===== src/rtl/tick_step_pkg.sv =====
// Shared types and constants for the tick/step clock-enable controller.
package tick_step_pkg;

   typedef enum logic [1:0] {
      IDLE   = 2'd0,
      RUN    = 2'd1,
      STEP   = 2'd2,
      HALTED = 2'd3
   } state_t;

   localparam int DB_CNT_W = 20;

endpackage


===== src/rtl/btn_debounce.sv =====
// Push-button debouncer: the output follows the already-synchronized input only
// after it has held the same level for DEBOUNCE_CYCLES consecutive clocks.
module btn_debounce
   import tick_step_pkg::*;
#(
   parameter int DEBOUNCE_CYCLES = 1000000
)
(
   input  logic clk,
   input  logic rst,
   input  logic raw,
   output logic level
);

   localparam logic [DB_CNT_W-1:0] LP_LAST = DB_CNT_W'(DEBOUNCE_CYCLES - 1);

   logic [DB_CNT_W-1:0] r_cnt;
   logic                r_prev;
   logic                r_level;

   // Any edge on the input restarts the stability window.
   always_ff @(posedge clk or negedge rst) begin
      if (!rst) begin
         r_cnt   <= '0;
         r_prev  <= 1'b0;
         r_level <= 1'b0;
      end else begin
         r_prev <= raw;
         if (raw != r_prev) begin
            r_cnt <= '0;
         end else if (r_cnt != LP_LAST) begin
            r_cnt <= r_cnt + 1'b1;
         end else begin
            r_level <= r_prev;
         end
      end
   end

   assign level = r_level;

endmodule


===== src/rtl/tick_step_ctrl.sv =====
// Run/single-step controller: turns slow divider ticks into one-cycle clock
// enables for the processor datapath, gated by run switch, step button and halt.
module tick_step_ctrl
   import tick_step_pkg::*;
#(
   parameter int DEBOUNCE_CYCLES = 1000000,
   parameter int CNT_W           = 8
)
(
   input  logic             clk,
   input  logic             rst,
   input  logic             tick_in,
   input  logic             run_sw,
   input  logic             step_btn,
   input  logic             halt,
   output logic             step_en,
   output logic [CNT_W-1:0] tick_count,
   output logic [1:0]       state_o
);

   logic r_tick_s1, r_tick_s2, r_tick_s3;
   logic r_run_s1, r_run_s2;
   logic r_btn_s1, r_btn_s2;
   logic r_valid1, r_valid2, r_armed;
   logic r_tick_rise;
   logic r_btn_db_d, r_step_req, r_step_en;
   logic [CNT_W-1:0] r_count;
   state_t r_state, w_next;
   logic w_issue, w_btn_db;

   // Synchronizers plus edge detect; a tick only counts once the synced input
   // has been seen low, so a tick_in already high at reset release is ignored.
   always_ff @(posedge clk or negedge rst) begin
      if (!rst) begin
         r_tick_s1   <= 1'b0;
         r_tick_s2   <= 1'b0;
         r_tick_s3   <= 1'b0;
         r_run_s1    <= 1'b0;
         r_run_s2    <= 1'b0;
         r_btn_s1    <= 1'b0;
         r_btn_s2    <= 1'b0;
         r_valid1    <= 1'b0;
         r_valid2    <= 1'b0;
         r_armed     <= 1'b0;
         r_tick_rise <= 1'b0;
      end else begin
         r_tick_s1   <= tick_in;
         r_tick_s2   <= r_tick_s1;
         r_tick_s3   <= r_tick_s2;
         r_run_s1    <= run_sw;
         r_run_s2    <= r_run_s1;
         r_btn_s1    <= step_btn;
         r_btn_s2    <= r_btn_s1;
         r_valid1    <= 1'b1;
         r_valid2    <= r_valid1;
         if (r_valid2 && !r_tick_s2) begin
            r_armed <= 1'b1;
         end
         r_tick_rise <= r_armed & r_tick_s2 & ~r_tick_s3;
      end
   end

   btn_debounce #(
      .DEBOUNCE_CYCLES(DEBOUNCE_CYCLES)
   ) u_debounce (
      .clk  (clk),
      .rst  (rst),
      .raw  (r_btn_s2),
      .level(w_btn_db)
   );

   always_comb begin
      w_next  = r_state;
      w_issue = 1'b0;
      case (r_state)
         IDLE: begin
            if (halt) w_next = HALTED;
            else if (r_run_s2) w_next = RUN;
            else if (r_step_req) w_next = STEP;
         end
         RUN: begin
            if (halt) w_next = HALTED;
            else if (!r_run_s2) w_next = IDLE;
            else w_issue = r_tick_rise;
         end
         STEP: begin
            if (halt) begin
               w_next = HALTED;
            end else if (r_tick_rise) begin
               w_issue = 1'b1;
               w_next  = IDLE;
            end
         end
         HALTED: begin
            if (!halt && !r_run_s2) w_next = IDLE;
         end
         default: w_next = IDLE;
      endcase
   end

   // Step requests are dropped in RUN/HALTED so a press made there never
   // turns into a stale step afterwards.
   always_ff @(posedge clk or negedge rst) begin
      if (!rst) begin
         r_state    <= IDLE;
         r_btn_db_d <= 1'b0;
         r_step_req <= 1'b0;
         r_step_en  <= 1'b0;
         r_count    <= '0;
      end else begin
         r_state    <= w_next;
         r_btn_db_d <= w_btn_db;
         r_step_en  <= w_issue;
         if (r_state == RUN || r_state == HALTED ||
             (r_state == IDLE && w_next == STEP)) begin
            r_step_req <= 1'b0;
         end else if (w_btn_db && !r_btn_db_d) begin
            r_step_req <= 1'b1;
         end
         if (w_issue) begin
            r_count <= r_count + CNT_W'(1);
         end
      end
   end

   assign step_en    = r_step_en;
   assign tick_count = r_count;
   assign state_o    = r_state;

endmodule


===== config.mk =====
export PLATFORM = ihp-sg13g2
export DESIGN_NAME = tick_step_ctrl
export DESIGN_NICKNAME = d
export VERILOG_FILES = /design/src/rtl/tick_step_pkg.sv /design/src/rtl/btn_debounce.sv /design/src/rtl/tick_step_ctrl.sv
export SDC_FILE = /design/constraint.sdc
export NUM_CORES = 1
export LEC_CHECK = 0
export BUFFER_PORTS_ARGS = -buffer_cell sg13g2_buf_2
export CORE_MARGIN = 35
export CORE_UTILIZATION = 40
export DETAILED_ROUTE_END_ITERATION = 10
export PLACE_DENSITY = 0.63
export SYNTH_ARGS = -nofsm -noshare
export SYNTH_HDL_FRONTEND = slang
export SYNTH_SLANG_ARGS = --single-unit

===== constraint.sdc =====
create_clock -name clk -period 2.6 [get_ports clk]
set_input_delay 0.52 -clock clk [delete_from_list [all_inputs] [get_ports clk]]
set_output_delay 0.52 -clock clk [all_outputs]
set_load 0.02 [all_outputs]

# == Word-level counts from Yosys, hierarchy flattened ==
# Cells that the tools add are included.
# word_totals
ff_bits,46
latch_bits,0
ramBits,0
romBits,0
inputBits,6
out_inout_bits,11
wordCells,64
n_memories,0
# op_classes
n_addsub,2
mul,0
n_div,0
order_cmp,0
n_eq_ne,6
shifts,0
n_mux,18
n_bitwise,5
reduce_logical,14
# op_table
op,n
$mux 20,2
$add 20x1->20 const B,1
$ne 20x20->1 const B,1
$mux 2,8
$add 8x1->8 const B,1
$pmux 2 s4,1
$eq 2x2->1 const B,3
$mux 1,6
$logic_and 1x1->1,4
$logic_not 1->1,4
$reduce_bool 2->1,2
$not 1->1,3
$and 1x1->1,2
$eq 2x1->1 const B,1
$logic_not 2->1,1
$logic_or 1x1->1,2
$pmux 1 s2,1
$reduce_and 2->1,1
$ne 1x1->1,1

# == Logic depth before layout (Yosys ltp) ==
# Gate-level depths: netlist of the first run.
# logic_depth
word_depth,8
ltp_mapped,5
depth_no_buf,4

# == Hierarchy ==
# A second synthesis of the first run with hierarchy kept.
# hier_totals
cells_unflattened,172
area_unflattened_um2,3556.2
# modules_own_cells
module,instances,cells_per_inst,area_per_inst_um2,seq_area_each_um2
btn_debounce,1,111,1990.4,1077.8
tick_step_ctrl,1,61,1565.8,1175.7

# == Worst setup path before layout of the first run ==
# Ideal clock, no wire load.
# synth_timing
path_kind,in2reg
startpoint,input halt
endpoint,"register r_count[6], in the netlist tick_count[6]"
setup_time_ns,0.125
t_arrival_ns,1.079
required_time_ns,2.475
setup_slack_ns,1.396
path_stages,4
n_path_buf,0
path_cell_list,nand2b_1 > a21oi_1 > nand4_1 > xnor2_1
# synth_between
elab_chain_len,2
elab_cells_between_ends,3
classes_between,3 x mux
# synth_rtl
element,line,rtl
from (decl),tick_step_ctrl.sv:15,"input logic halt,"
"$mux 1, on equally long branches","tick_step_ctrl.sv:87, tick_step_ctrl.sv:82",
$pmux 1 s2 (*),tick_step_ctrl.sv:75,case (r_state)
net w_issue,tick_step_ctrl.sv:29,"logic w_issue, w_btn_db;"
to (signal assigned),tick_step_ctrl.sv:121,r_count <= r_count + CNT_W'(1);
to (decl),tick_step_ctrl.sv:27,logic [CNT_W-1:0] r_count;
# Mark *: on every way through the listed nets, which the timed path passes. The rest lies on a longest branch.
# A chain may end at the register's enable or synchronous reset.

# == Final worst setup path of the first run ==
# layout_timing
startpoint,register u_debounce.r_cnt[0]
endpoint,register u_debounce.r_cnt[0]
# layout_between
elab_chain_len,3
elab_cells_between_ends,5
classes_between,1 x add/sub; 1 x eq/ne; 2 x mux; 1 x reduce/logical
# layout_rtl
element,line,rtl
from (decl),btn_debounce.sv:17,logic [DB_CNT_W-1:0] r_cnt;
from (signal assigned),btn_debounce.sv:32,r_cnt <= r_cnt + 1'b1;
$add 20x1->20,btn_debounce.sv:32,
$mux 20,btn_debounce.sv:31,end else if (r_cnt != LP_LAST) begin
$mux 20,btn_debounce.sv:29,if (raw != r_prev) begin
# Several ways; a longest one is shown, not always the timed one. The select of a mux whose other input is x is not followed.

==> metrics.log, run 1 <==
INFO  metric multi_input_area = 1320 um2
INFO  metric timing.hold.worst_path_depth = 0
INFO  metric number_of_placement_rows = 24
INFO  metric cp_slowest_stage_delay = 0.37 ns
INFO  metric portBuffers = 16
INFO  metric dp_hpwl = 4.01 mm
INFO  metric final.setup_skew = 0.00502 ns
INFO  metric grtUsageTotal = 2.73%
INFO  metric antenna_found_initial = 0
INFO  metric syn_area_per_cell = 19.9 um2
INFO  metric synth_area_leader_cell = sg13g2_dfrbpq_1
INFO  metric path_common_cell = sg13g2_nand4_1
INFO  metric drt_pass1_iterations = 4
INFO  metric detailroute.via_count = 1362
INFO  metric p_per_area = 340 nW/um2
INFO  metric cts.sink_count = 46
INFO  metric setup.worst_path.class = flop to flop
INFO  metric avgViaCountPerCell = 6.19
INFO  metric worst_margin_slew = 0.404 ns
INFO  metric ir_worst_vdd = 3250 uV
INFO  metric flow.area_growth_from_synthesis = 9.28%
INFO  metric die_w = 166 um
INFO  metric yosysUniqueCellTypes = 29
INFO  metric postCtsHoldBufs = 0
INFO  metric drv_fanout = 0
INFO  metric path_delay_family = simple AND/OR/NAND/NOR gates
INFO  metric cts_root_buf = sg13g2_buf_4
INFO  metric yosys_most_used_dff = sg13g2_dfrbpq_1
INFO  metric run_status = finished clean
INFO  metric io_pins = 17
INFO  metric clkSlewWorstSetupHoldPaths = 0.05 ns
INFO  metric fin_nets = 226
INFO  metric synth_top_area_share = 61.3%
INFO  metric detail_route.iter0.violations = 48
INFO  metric hold_start = r_tick_s1$_DFF_PN0_
INFO  metric first_element_of_the_critical_path = u_debounce.r_cnt[0]$_DFFE_PN0P_
INFO  metric fin_area = 4020 um2
INFO  metric reg2regPathDepth = 4
INFO  metric detailedPlace.worstSlack = 1.25 ns
INFO  metric slew_violations = 0
INFO  metric worstPathBufferInverterCount = 0
INFO  metric worst_skew_pair.late_latency = 0.23 ns
INFO  metric wl_per_cell = 24.0 um
INFO  metric fmaxAchievable = 723 MHz
INFO  metric pin_count_of_the_biggest_net_entering_global_routing = 9
INFO  metric synth_cells = 185
INFO  metric postRouteWirelength = 5.29 mm
INFO  metric top_register = u_debounce.r_cnt
INFO  metric die_y = 166 um
INFO  metric rsz0062_at_grt = no
INFO  metric clock_tree.htree_level_count = 3
INFO  metric floorplan.core_area = 8670 um2
INFO  metric nWellTaps = 0
INFO  metric regArea = 2250 um2
INFO  metric floorplan.die_area = 27500 um2
INFO  metric postCtsSetupRepairBufs = 0
INFO  metric finalWorstSetupSlack = 1.22 ns
INFO  metric timing.critical_path.arrival = 1.48 ns
INFO  metric synth-warning-count = 1
INFO  metric drtAntennaViolNets = 0
INFO  metric timing.critical_path.fanout_max = 6
INFO  metric min-delay-path-class = flop to flop
INFO  metric synth_nets = 191
INFO  metric r2r-start = u_debounce.r_cnt[0]$_DFFE_PN0P_
INFO  metric n_fill_cell = 512
INFO  metric required = 2.69 ns
INFO  metric timing.final.setup_violations = 0
INFO  metric postPlaceCellArea = 3870 um2
INFO  metric slew_headroom = 83.9%
INFO  metric initial_utilization = 42.4%
INFO  metric insertedDiodeCount = 0
INFO  metric globalRouteOverflowTotal = 0
INFO  metric post-layout-total-power = 0.00136 W
INFO  metric critical_path.endpoint_type = flop
INFO  metric post_route_setup_tns = 0 ns
INFO  metric grt_pass1_vias = 1427
INFO  metric detail_route.drc_violations = 0
INFO  metric largest_register_ff_count = 20
INFO  metric static-leakage-power = 307 nW
INFO  metric final_layout_size_suffix_gt1_share = 12.3%
INFO  metric cts_inserted_buffers = 9
INFO  metric ys_seq_area_share = 61.3%
INFO  metric worst_setup_path_start_kind = flop
INFO  metric synthTopCellsByArea = sg13g2_dfrbpq_1, sg13g2_xnor2_1, sg13g2_nor3_1
INFO  metric cts-resized-gates = 0
INFO  metric tritoncts = done
INFO  metric worstPathCellList = nand4_1 > nor2_2 > nand4_1 > a21oi_1
INFO  metric critical_path_depth = 4
INFO  metric gp_congestion = 0.481
INFO  metric synth-seq-cells = 46
INFO  metric max_cap_violations = 0
INFO  metric post-route-period-util = 53.2%
INFO  metric final_period_minus_worst_setup_slack = 1.38 ns
INFO  metric longest_clk_path_bufs = 2
INFO  metric syn_area = 3670 um2
INFO  metric timing.critical_path.slowest_stage_cell = sg13g2_nand4_1
INFO  metric final-hold-violation-count = 0
INFO  metric grt_pass1_wl = 8.63 mm
==> synth_stat cells (all sizes together) (3+ instances only) <==
library cell,number
nand2,4
nand3,9
o21ai,5
nand4,8
dfrbpq,46
buf,4
xor2,3
xnor2,20
a21oi,10
nor2,9
nor4,9
inv,12
a21o,3
and2,7
nand2b,6
nor3,15
==> layout make-up <==
type / count / share of cell area (%)
inverters: 12 / 1.63
repair buffers: 28 / 5.78
clock inverters: 2 / 0.271
flip-flops and latches: 46 / 56.1
tie cells: 1 / 0.181
clock buffers: 9 / 3.25
multi-input cells: 122 / 32.8
==> through the flow <==
stage                     utilization [%]  hold slack (ns)  instances
after detailed placement             44.7            0.184        209
after global routing                 46.3            0.197        220
after global placement               44.7            0.184        209
final                                46.3            0.193        220
after CTS                            46.3            0.194        220
after floorplan                         -            0.184        185
==> where the power goes <==
group | internal, W | switching [W]
Combinational | 0.0000297 | 0.0000441
Sequential | 0.000992 | 0.0000222
Clock | 0.000129 | 0.000146
==> routing by layer <==
| layer | global-route usage [%] | vias to the layer above | routed length (um) |
|---|---|---|---|
| Metal5 | 0 | - | 0 |
| Metal4 | 0 | 0 | 51 |
| Metal2 | 6.80 | 601 | 2920 |
| Metal3 | 4.37 | 12 | 2320 |
| Metal1 | - | 749 | - |
==> worst paths after layout <==
check                                                   to  slack (ns)
min in group asynchronous               r_btn_s1$_DFF_PN0_        0.52
hold reg to reg                        r_tick_s2$_DFF_PN0_        0.19
setup / recovery           u_debounce.r_cnt[0]$_DFFE_PN0P_        1.22
setup reg to reg           u_debounce.r_cnt[0]$_DFFE_PN0P_        1.22
max in group asynchronous               r_run_s2$_DFF_PN0_        1.58
hold / removal                         r_tick_s2$_DFF_PN0_        0.19
==> cells in the final DEF (no fill, tap or decap), types with 2 or more instances in the layout <==
cell,synthesis,final
sg13g2_a21o_1,3,3
sg13g2_a21oi_1,10,10
sg13g2_and2_1,7,7
sg13g2_and3_1,2,2
sg13g2_and4_1,2,2
sg13g2_buf_1,2,12
sg13g2_buf_2,2,16
sg13g2_buf_4,0,9
sg13g2_dfrbpq_1,46,46
sg13g2_inv_1,12,14
sg13g2_mux2_1,2,2
sg13g2_nand2_1,4,4
sg13g2_nand2b_1,6,6
sg13g2_nand3_1,9,9
sg13g2_nand4_1,8,8
sg13g2_nor2_1,8,8
sg13g2_nor2b_1,2,2
sg13g2_nor3_1,15,15
sg13g2_nor4_1,8,8
sg13g2_o21ai_1,5,5
sg13g2_or2_1,2,2
sg13g2_xnor2_1,20,20
sg13g2_xor2_1,3,3
==> worst register-to-register path, stage delays in order, from the launching register on <==
cell             delay, ns
sg13g2_dfrbpq_1       0.22
sg13g2_nand4_1        0.37
sg13g2_nor2_2         0.23
sg13g2_nand4_1        0.29
sg13g2_a21oi_1        0.14
==> logic make-up after synthesis <==
kind of cell | after synthesis | synth area share, %
flip-flops | 46 | 61.3
buffers and inverters | 16 | 2.67
other | 1 | 0.198
AO/OA/AOI/OAI | 20 | 5.43
XOR/XNOR | 23 | 9.09
AND/OR/NAND/NOR | 77 | 20.3
multiplexers | 2 | 0.988
(Power assumes the default switching activity.)
==> run 2: changes to the inputs <==
==> constraint.sdc (replaced) <==
create_clock -name clk -period 1.3 [get_ports clk]
set_input_delay 0.26 -clock clk [delete_from_list [all_inputs] [get_ports clk]]
set_output_delay 0.26 -clock clk [all_outputs]
set_load 0.02 [all_outputs]
==> run 2 against run 1 <==
  * Die area unchanged
  * Clock power increased by 100%
  * Largest cell class unchanged
  * Count of clock-buffer cells in the layout unchanged
  * Non-clock buffer count increased by 6
  * Global-route usage about the same
==> metrics.log, run 2 (synthesis results as in run 1) <==
INFO  metric run_status = finished clean
INFO  metric worst_margin_slew = 0.360 ns (-0.0441 ns)
INFO  metric reg2regPathDepth = 5 (+1)
INFO  metric fin_nets = 232 (+2.7%)
INFO  metric rr_endpoint = u_debounce.r_cnt[11]$_DFFE_PN0P_
INFO  metric io_pins = 17 (unchanged)
INFO  metric multi_input_area = 1320 um2 (unchanged)
INFO  metric path_delay_family = simple AND/OR/NAND/NOR gates
INFO  metric slew_violations = 0 (unchanged)
INFO  metric postCtsSetupRepairBufs = 0 (unchanged)
INFO  metric regArea = 2250 um2 (unchanged)
INFO  metric antenna_found_initial = 0 (unchanged)
INFO  metric rsz0062_at_grt = no
INFO  metric dp_hpwl = 4.01 mm (-0.11%)
INFO  metric required = 1.40 ns (-1.29 ns)
INFO  metric detail_route.drc_violations = 0 (unchanged)
INFO  metric drtAntennaViolNets = 0 (unchanged)
INFO  metric tritoncts = done
INFO  metric min-delay-path-class = input pin to flop
INFO  metric final.setup_skew = 0.00272 ns (-0.00230 ns)
INFO  metric final-hold-violation-count = 0 (unchanged)
INFO  metric timing.critical_path.slowest_stage_cell = sg13g2_nand4_1
INFO  metric avgViaCountPerCell = 6.14 (-0.87%)
INFO  metric post-route-period-util = 90.8% (+38 points)
INFO  metric final.hold.worst_slack = 0.115 ns (-0.0779 ns)
INFO  metric drt_pass1_iterations = 4 (unchanged)
INFO  metric timing.final.setup_violations = 0 (unchanged)
INFO  metric postRouteWirelength = 5.33 mm (+0.79%)
INFO  metric layout_commonest_cell = sg13g2_dfrbpq_1
INFO  metric timing.critical_path.arrival = 1.28 ns (-0.20 ns)
INFO  metric final_layout_size_suffix_gt1_share = 12.8% (+0.56 points)
INFO  metric post_route_setup_tns = 0 ns (unchanged)
INFO  metric grt_pass1_vias = 1455 (+2.0%)
INFO  metric cp_slowest_stage_delay = 0.25 ns (-0.12 ns)
INFO  metric drv_fanout = 0 (unchanged)
INFO  metric critical_path.endpoint_type = flop
INFO  metric worst_skew_pair.late_latency = 0.23 ns (about the same)
INFO  metric floorplan.core_area = 8670 um2 (unchanged)
INFO  metric insertedDiodeCount = 0 (unchanged)
INFO  metric worstPathCellList = nand4_1 > buf_1 > nor4_1 > xnor2_1 > nor3_1
INFO  metric setup.worst_path.class = flop to flop
INFO  metric static-leakage-power = 303 nW (-1.5%)
INFO  metric final_period_minus_worst_setup_slack = 1.18 ns (-0.203 ns)
INFO  metric r2r-start = u_debounce.r_cnt[2]$_DFFE_PN0P_
INFO  metric cts_root_buf = sg13g2_buf_4
INFO  metric timing.critical_path.fanout_max = 8 (+2)
INFO  metric gp_congestion = 0.480 (about the same)
INFO  metric die_y = 166 um (unchanged)
INFO  metric crit_end = u_debounce.r_cnt[11]$_DFFE_PN0P_
INFO  metric first_element_of_the_critical_path = u_debounce.r_cnt[2]$_DFFE_PN0P_
INFO  metric portBuffers = 16 (unchanged)
INFO  metric cts-resized-gates = 0 (unchanged)
INFO  metric p_per_area = 672 nW/um2 (+98%)
INFO  metric largest_register_ff_count = 20 (unchanged)
INFO  metric postCtsHoldBufs = 0 (unchanged)
INFO  metric post-layout-total-power = 0.00273 W (+100%)
INFO  metric flow.area_growth_from_synthesis = 10.7%
INFO  metric pin_count_of_the_biggest_net_entering_global_routing = 9 (unchanged)
INFO  metric n_fill_cell = 510 (-0.39%)
INFO  metric top_register = u_debounce.r_cnt
INFO  metric max_cap_violations = 0 (unchanged)
INFO  metric grt_pass1_wl = 8.71 mm (+0.93%)
INFO  metric number_of_placement_rows = 24 (unchanged)
INFO  metric globalRouteOverflowTotal = 0 (unchanged)
INFO  metric slew_headroom = 85.6% (+1.8 points)
INFO  metric fmaxAchievable = 847 MHz (+17%)
INFO  metric detailroute.via_count = 1387 (+1.8%)
INFO  metric r2r_setup_slack = 0.12 ns (-1.10 ns)
INFO  metric longest_clk_path_bufs = 2 (unchanged)
INFO  metric ir_worst_vdd = 6900 uV (+110%)
INFO  metric cts.sink_count = 46 (unchanged)
INFO  metric detail_route.iter0.violations = 48 (unchanged)
INFO  metric die_w = 166 um (unchanged)
INFO  metric placed_cells_incl_taps = 215 (+2.9%)
INFO  metric commonest_cells_after_routing_fill_and_taps_aside = sg13g2_dfrbpq_1, sg13g2_xnor2_1, sg13g2_buf_2
INFO  metric nWellTaps = 0 (unchanged)
INFO  metric wl_per_cell = 23.6 um (-1.9%)
INFO  metric grtUsageTotal = 2.77% (+0.035 points)
INFO  metric initial_utilization = 42.4% (unchanged)
INFO  metric critical_path_depth = 5 (+1)
INFO  metric clkSlewWorstSetupHoldPaths = 0.04 ns (about the same)
INFO  metric clock_tree.htree_level_count = 3 (unchanged)
INFO  metric worst_setup_path_start_kind = flop
INFO  metric final_cells = 226 (+2.7%)
INFO  metric worstPathBufferInverterCount = 1 (+1)
INFO  metric cts_inserted_buffers = 9 (unchanged)
INFO  metric floorplan.die_area = 27500 um2 (unchanged)
[run 2: per-layer routing]
layer	wire length [um]	part of all wire, %	GRT usage, %	vias up
Metal5	0	0	0	-
Metal4	49	0.92	0	0
Metal1	-	-	-	761
Metal2	2910	55	6.97	612
Metal3	2370	44	4.36	14
[run 2: metrics by stage]
| step | worst slack [ns] | cell area (um2) | util (%) |
|---|---|---|---|
| finish | 0.119 | 4070 | 46.9 |
| global placement | 0.158 | 3930 | 45.3 |
| CTS | 0.103 | 4070 | 46.9 |
| global route | 0.00677 | 4070 | 46.9 |
| floorplan | 0.183 | 3670 | - |
| detailed placement | 0.116 | 3930 | 45.3 |
[run 2: how the worst min path moves through the flow]
stage / from / end / slack (ns) / depth (start not counted)
2_1_floorplan: r_btn_s1$_DFF_PN0_ / r_btn_s2$_DFF_PN0_ / 0.18 / 0
3_3_place_gp: r_btn_s1$_DFF_PN0_ / r_btn_s2$_DFF_PN0_ / 0.18 / 0
3_5_place_dp: r_run_s1$_DFF_PN0_ / r_run_s2$_DFF_PN0_ / 0.19 / 0
4_1_cts: run_sw / r_run_s1$_DFF_PN0_ / 0.10 / 1
5_1_grt: run_sw / r_run_s1$_DFF_PN0_ / 0.09 / 1
6_report: run_sw / r_run_s1$_DFF_PN0_ / 0.12 / 1
[run 2: area by class of cell]
type,count,area share [%]
flip-flops and latches,46,55.4
multi-input cells,122,32.3
repair buffers,34,7.00
clock buffers,9,3.21
inverters,12,1.61
clock inverters,2,0.268
tie cells,1,0.178
[run 2: where the power goes]
part           switching [W]  internal, W
logic              0.0000902    0.0000622
registers          0.0000471      0.00198
clock network       0.000292     0.000259
[run 2: worst reg2reg max path, delay by kind of cell, from the launching register on]
| family | cells | stage delay [ns] |
|---|---|---|
| buffers and inverters | 1 | 0.21 |
| DFF | 1 | 0.22 |
| xor gates and xnor gates | 1 | 0.10 |
| and+or+nand+nor | 3 | 0.53 |
==> run 3: changes to the inputs <==
--- a/config.mk
+++ b/config.mk
@@ -9,6 +9,7 @@
 export CORE_MARGIN = 35
 export CORE_UTILIZATION = 40
 export DETAILED_ROUTE_END_ITERATION = 10
+export GPL_TIMING_DRIVEN = 0
 export PLACE_DENSITY = 0.63
 export SYNTH_ARGS = -nofsm -noshare
 export SYNTH_HDL_FRONTEND = slang
==> constraint.sdc (replaced) <==
create_clock -name clk -period 1.5 [get_ports clk]
set_input_delay 0.3 -clock clk [delete_from_list [all_inputs] [get_ports clk]]
set_output_delay 0.3 -clock clk [all_outputs]
set_load 0.02 [all_outputs]
==> run 3 against run 2 <==
  * Sequential share of layout area increased by 0.27 points
  * Cell count down 0.88%
  * Combinational power decreased by 14%
  * Total power down 13%
==> metrics.log, run 3 (synthesis results as in run 1) <==
INFO  metric power.share.switching = 15.8% (+0.085 points)
INFO  metric fin_area = 4050 um2 (-0.49%)
INFO  metric hold_path_end = r_run_s1$_DFF_PN0_
INFO  metric final.setup_skew = 0.00448 ns (+0.00176 ns)
INFO  metric clock_tree.htree_level_count = 3 (unchanged)
INFO  metric worst_setup_path_start_kind = flop
INFO  metric postCtsSetupRepairBufs = 0 (unchanged)
INFO  metric run_status = finished clean
INFO  metric timing.final.setup_violations = 0 (unchanged)
INFO  metric worst_skew_pair.late_latency = 0.23 ns (about the same)
INFO  metric max_cap_violations = 0 (unchanged)
INFO  metric postCtsHoldBufs = 0 (unchanged)
INFO  metric setup.worst_path.class = flop to flop
INFO  metric avgViaCountPerCell = 6.05 (-1.4%)
INFO  metric antenna_found_initial = 0 (unchanged)
INFO  metric top_register = u_debounce.r_cnt
INFO  metric longest_clk_path_bufs = 2 (unchanged)
INFO  metric post_route_setup_tns = 0 ns (unchanged)
INFO  metric final_layout_size_suffix_gt1_share = 12.9% (+0.11 points)
INFO  metric cts_root_buf = sg13g2_buf_4
INFO  metric cts_inserted_buffers = 9 (unchanged)
INFO  metric critical_path.endpoint_type = flop
INFO  metric r2r-start = u_debounce.r_cnt[6]$_DFFE_PN0P_
INFO  metric detailroute.via_count = 1355 (-2.3%)
INFO  metric rsz0062_at_grt = no
INFO  metric postRouteWirelength = 5.52 mm (+3.5%)
INFO  metric timing.hold.worst_path_depth = 1 (unchanged)
INFO  metric post-route-period-util = 90.6% (-0.27 points)
INFO  metric layout.core_utilization = 46.7% (-0.23 points)
INFO  metric timing.critical_path.arrival = 1.48 ns (+0.20 ns)
INFO  metric grt_pass1_wl = 8.99 mm (+3.2%)
INFO  metric drv_fanout = 0 (unchanged)
INFO  metric clkSlewWorstSetupHoldPaths = 0.05 ns (about the same)
INFO  metric io_pins = 17 (unchanged)
INFO  metric reg2regPathDepth = 6 (+1)
INFO  metric drtAntennaViolNets = 0 (unchanged)
INFO  metric grtUsageTotal = 2.88% (+0.12 points)
INFO  metric die_w = 166 um (unchanged)
INFO  metric largest_register_ff_count = 20 (unchanged)
INFO  metric required = 1.62 ns (+0.22 ns)
INFO  metric timing.critical_path.fanout_max = 8 (unchanged)
INFO  metric nWellTaps = 0 (unchanged)
INFO  metric fmaxAchievable = 736 MHz (-13%)
INFO  metric commonest_cells_after_routing_fill_and_taps_aside = sg13g2_dfrbpq_1, sg13g2_xnor2_1, sg13g2_buf_2
INFO  metric ir_worst_vdd = 3660 uV (-47%)
INFO  metric min-delay-path-class = input pin to flop
INFO  metric final-hold-violation-count = 0 (unchanged)
INFO  metric flow.area_growth_from_synthesis = 10.2%
INFO  metric hold_start = run_sw
INFO  metric grt_pass1_vias = 1427 (-1.9%)
INFO  metric p_per_area = 585 nW/um2 (-13%)
INFO  metric static-leakage-power = 304 nW (+0.26%)
INFO  metric rr_endpoint = u_debounce.r_cnt[19]$_DFFE_PN0P_
INFO  metric initial_utilization = 42.4% (unchanged)
INFO  metric drt_pass1_iterations = 4 (unchanged)
INFO  metric r2r_setup_slack = 0.14 ns (+0.02 ns)
INFO  metric floorplan.core_area = 8670 um2 (unchanged)
INFO  metric cts.sink_count = 46 (unchanged)
INFO  metric seq_power_share = 74.2% (about the same)
INFO  metric detail_route.iter0.violations = 111 (+130%)
INFO  metric dp_hpwl = 4.05 mm (+0.98%)
INFO  metric detailedPlace.worstSlack = 0.148 ns (+0.0327 ns)
INFO  metric power.share.clock = 20.3% (+0.2 points)
INFO  metric cts-resized-gates = 0 (unchanged)
INFO  metric detail_route.drc_violations = 0 (unchanged)
INFO  metric postPlaceCellArea = 3910 um2 (-0.51%)
INFO  metric worst_margin_slew = 0.373 ns (+0.0129 ns)
INFO  metric wl_per_cell = 24.6 um (+4.5%)
INFO  metric fin_nets = 230 (-0.86%)
INFO  metric n_fill_cell = 512 (+0.39%)
INFO  metric slew_violations = 0 (unchanged)
INFO  metric number_of_placement_rows = 24 (unchanged)
INFO  metric combinational_share_of_power = 5.5% (about the same)
INFO  metric tritoncts = done
INFO  metric pin_count_of_the_biggest_net_entering_global_routing = 9 (unchanged)
INFO  metric globalRouteOverflowTotal = 0 (unchanged)
INFO  metric portBuffers = 16 (unchanged)
INFO  metric p_int = 0.00200 W (-13%)
INFO  metric finalWorstSetupSlack = 0.142 ns (+0.0224 ns)
INFO  metric layout_commonest_cell = sg13g2_dfrbpq_1
INFO  metric floorplan.die_area = 27500 um2 (unchanged)
INFO  metric slew_headroom = 85.1% (-0.51 points)
INFO  metric insertedDiodeCount = 0 (unchanged)
INFO  metric final_period_minus_worst_setup_slack = 1.36 ns (+0.178 ns)
INFO  metric post-layout-total-power = 0.00237 W (-13%)
INFO  metric gp_congestion = 0.480 (about the same)
INFO  metric netSwitchingPower = 0.000374 W (-13%)
INFO  metric die_y = 166 um (unchanged)
run 3: cell types whose count changed in the layout (fill, tap and decap cells not counted):
cell / before / now
sg13g2_buf_2: 17 / 18
sg13g2_buf_1: 16 / 14
sg13g2_buf_4: 10 / 9
run 3: worst max path at each step:
stage / startpoint / end / slack (ns) / cells past startpoint
6_report: u_debounce.r_cnt[6]$_DFFE_PN0P_ / u_debounce.r_cnt[19]$_DFFE_PN0P_ / 0.14 / 6
5_1_grt: u_debounce.r_cnt[0]$_DFFE_PN0P_ / u_debounce.r_cnt[14]$_DFFE_PN0P_ / 0.01 / 6
4_1_cts: u_debounce.r_cnt[6]$_DFFE_PN0P_ / u_debounce.r_cnt[19]$_DFFE_PN0P_ / 0.14 / 6
3_5_place_dp: u_debounce.r_cnt[0]$_DFFE_PN0P_ / u_debounce.r_cnt[13]$_DFFE_PN0P_ / 0.15 / 6
3_3_place_gp: u_debounce.r_cnt[2]$_DFFE_PN0P_ / u_debounce.r_cnt[19]$_DFFE_PN0P_ / 0.24 / 4
2_1_floorplan: u_debounce.r_cnt[6]$_DFFE_PN0P_ / u_debounce.r_cnt[19]$_DFFE_PN0P_ / 0.38 / 5
run 3: worst max-delay path, stage by stage (launching register included):
cell and delay (ns):
sg13g2_dfrbpq_1 0.24, sg13g2_nand4_1 0.13, sg13g2_buf_1 0.10, sg13g2_buf_1 0.15, sg13g2_nor4_2 0.28, sg13g2_nor2b_1 0.17
sg13g2_mux2_1 0.17
run 3: routing by layer:
layer	share of wire (%)	vias to the layer above	global-route usage, %	routed length (um)
Metal3	44	16	4.45	2410
Metal1	-	758	-	-
Metal2	55	581	7.40	3050
Metal4	1.0	0	0	57
Metal5	0	-	0	0
run 3: cell type report:
| cell class | instances | area (um2) | share of cell area, % |
|---|---|---|---|
| sequential | 46 | 2250 | 55.7 |
| multi-input combinational | 122 | 1320 | 32.5 |
| timing repair buffer | 28 | 232 | 5.74 |
| clock buffer | 9 | 131 | 3.23 |
| inverter | 12 | 65.3 | 1.61 |
| buffer | 4 | 32.7 | 0.807 |
| clock inverter | 2 | 10.9 | 0.269 |
| tie | 1 | 7.26 | 0.179 |
run 3: power groups by stage:
stage	logic, W	registers (W)	clock network [W]
2_1_floorplan	0.0000409	0.00179	0
3_3_place_gp	0.000127	0.00178	0
3_5_place_dp	0.000135	0.00178	0
4_1_cts	0.000136	0.00176	0.000500
5_1_grt	0.000145	0.00176	0.000542
6_report	0.000130	0.00176	0.000482
run 3: through the flow:
step / cells / hold WS [ns]
final: 224 / 0.155
after global routing: 224 / 0.124
after floorplan: 185 / 0.184
after global placement: 201 / 0.184
after detailed placement: 213 / 0.184
after CTS: 224 / 0.144
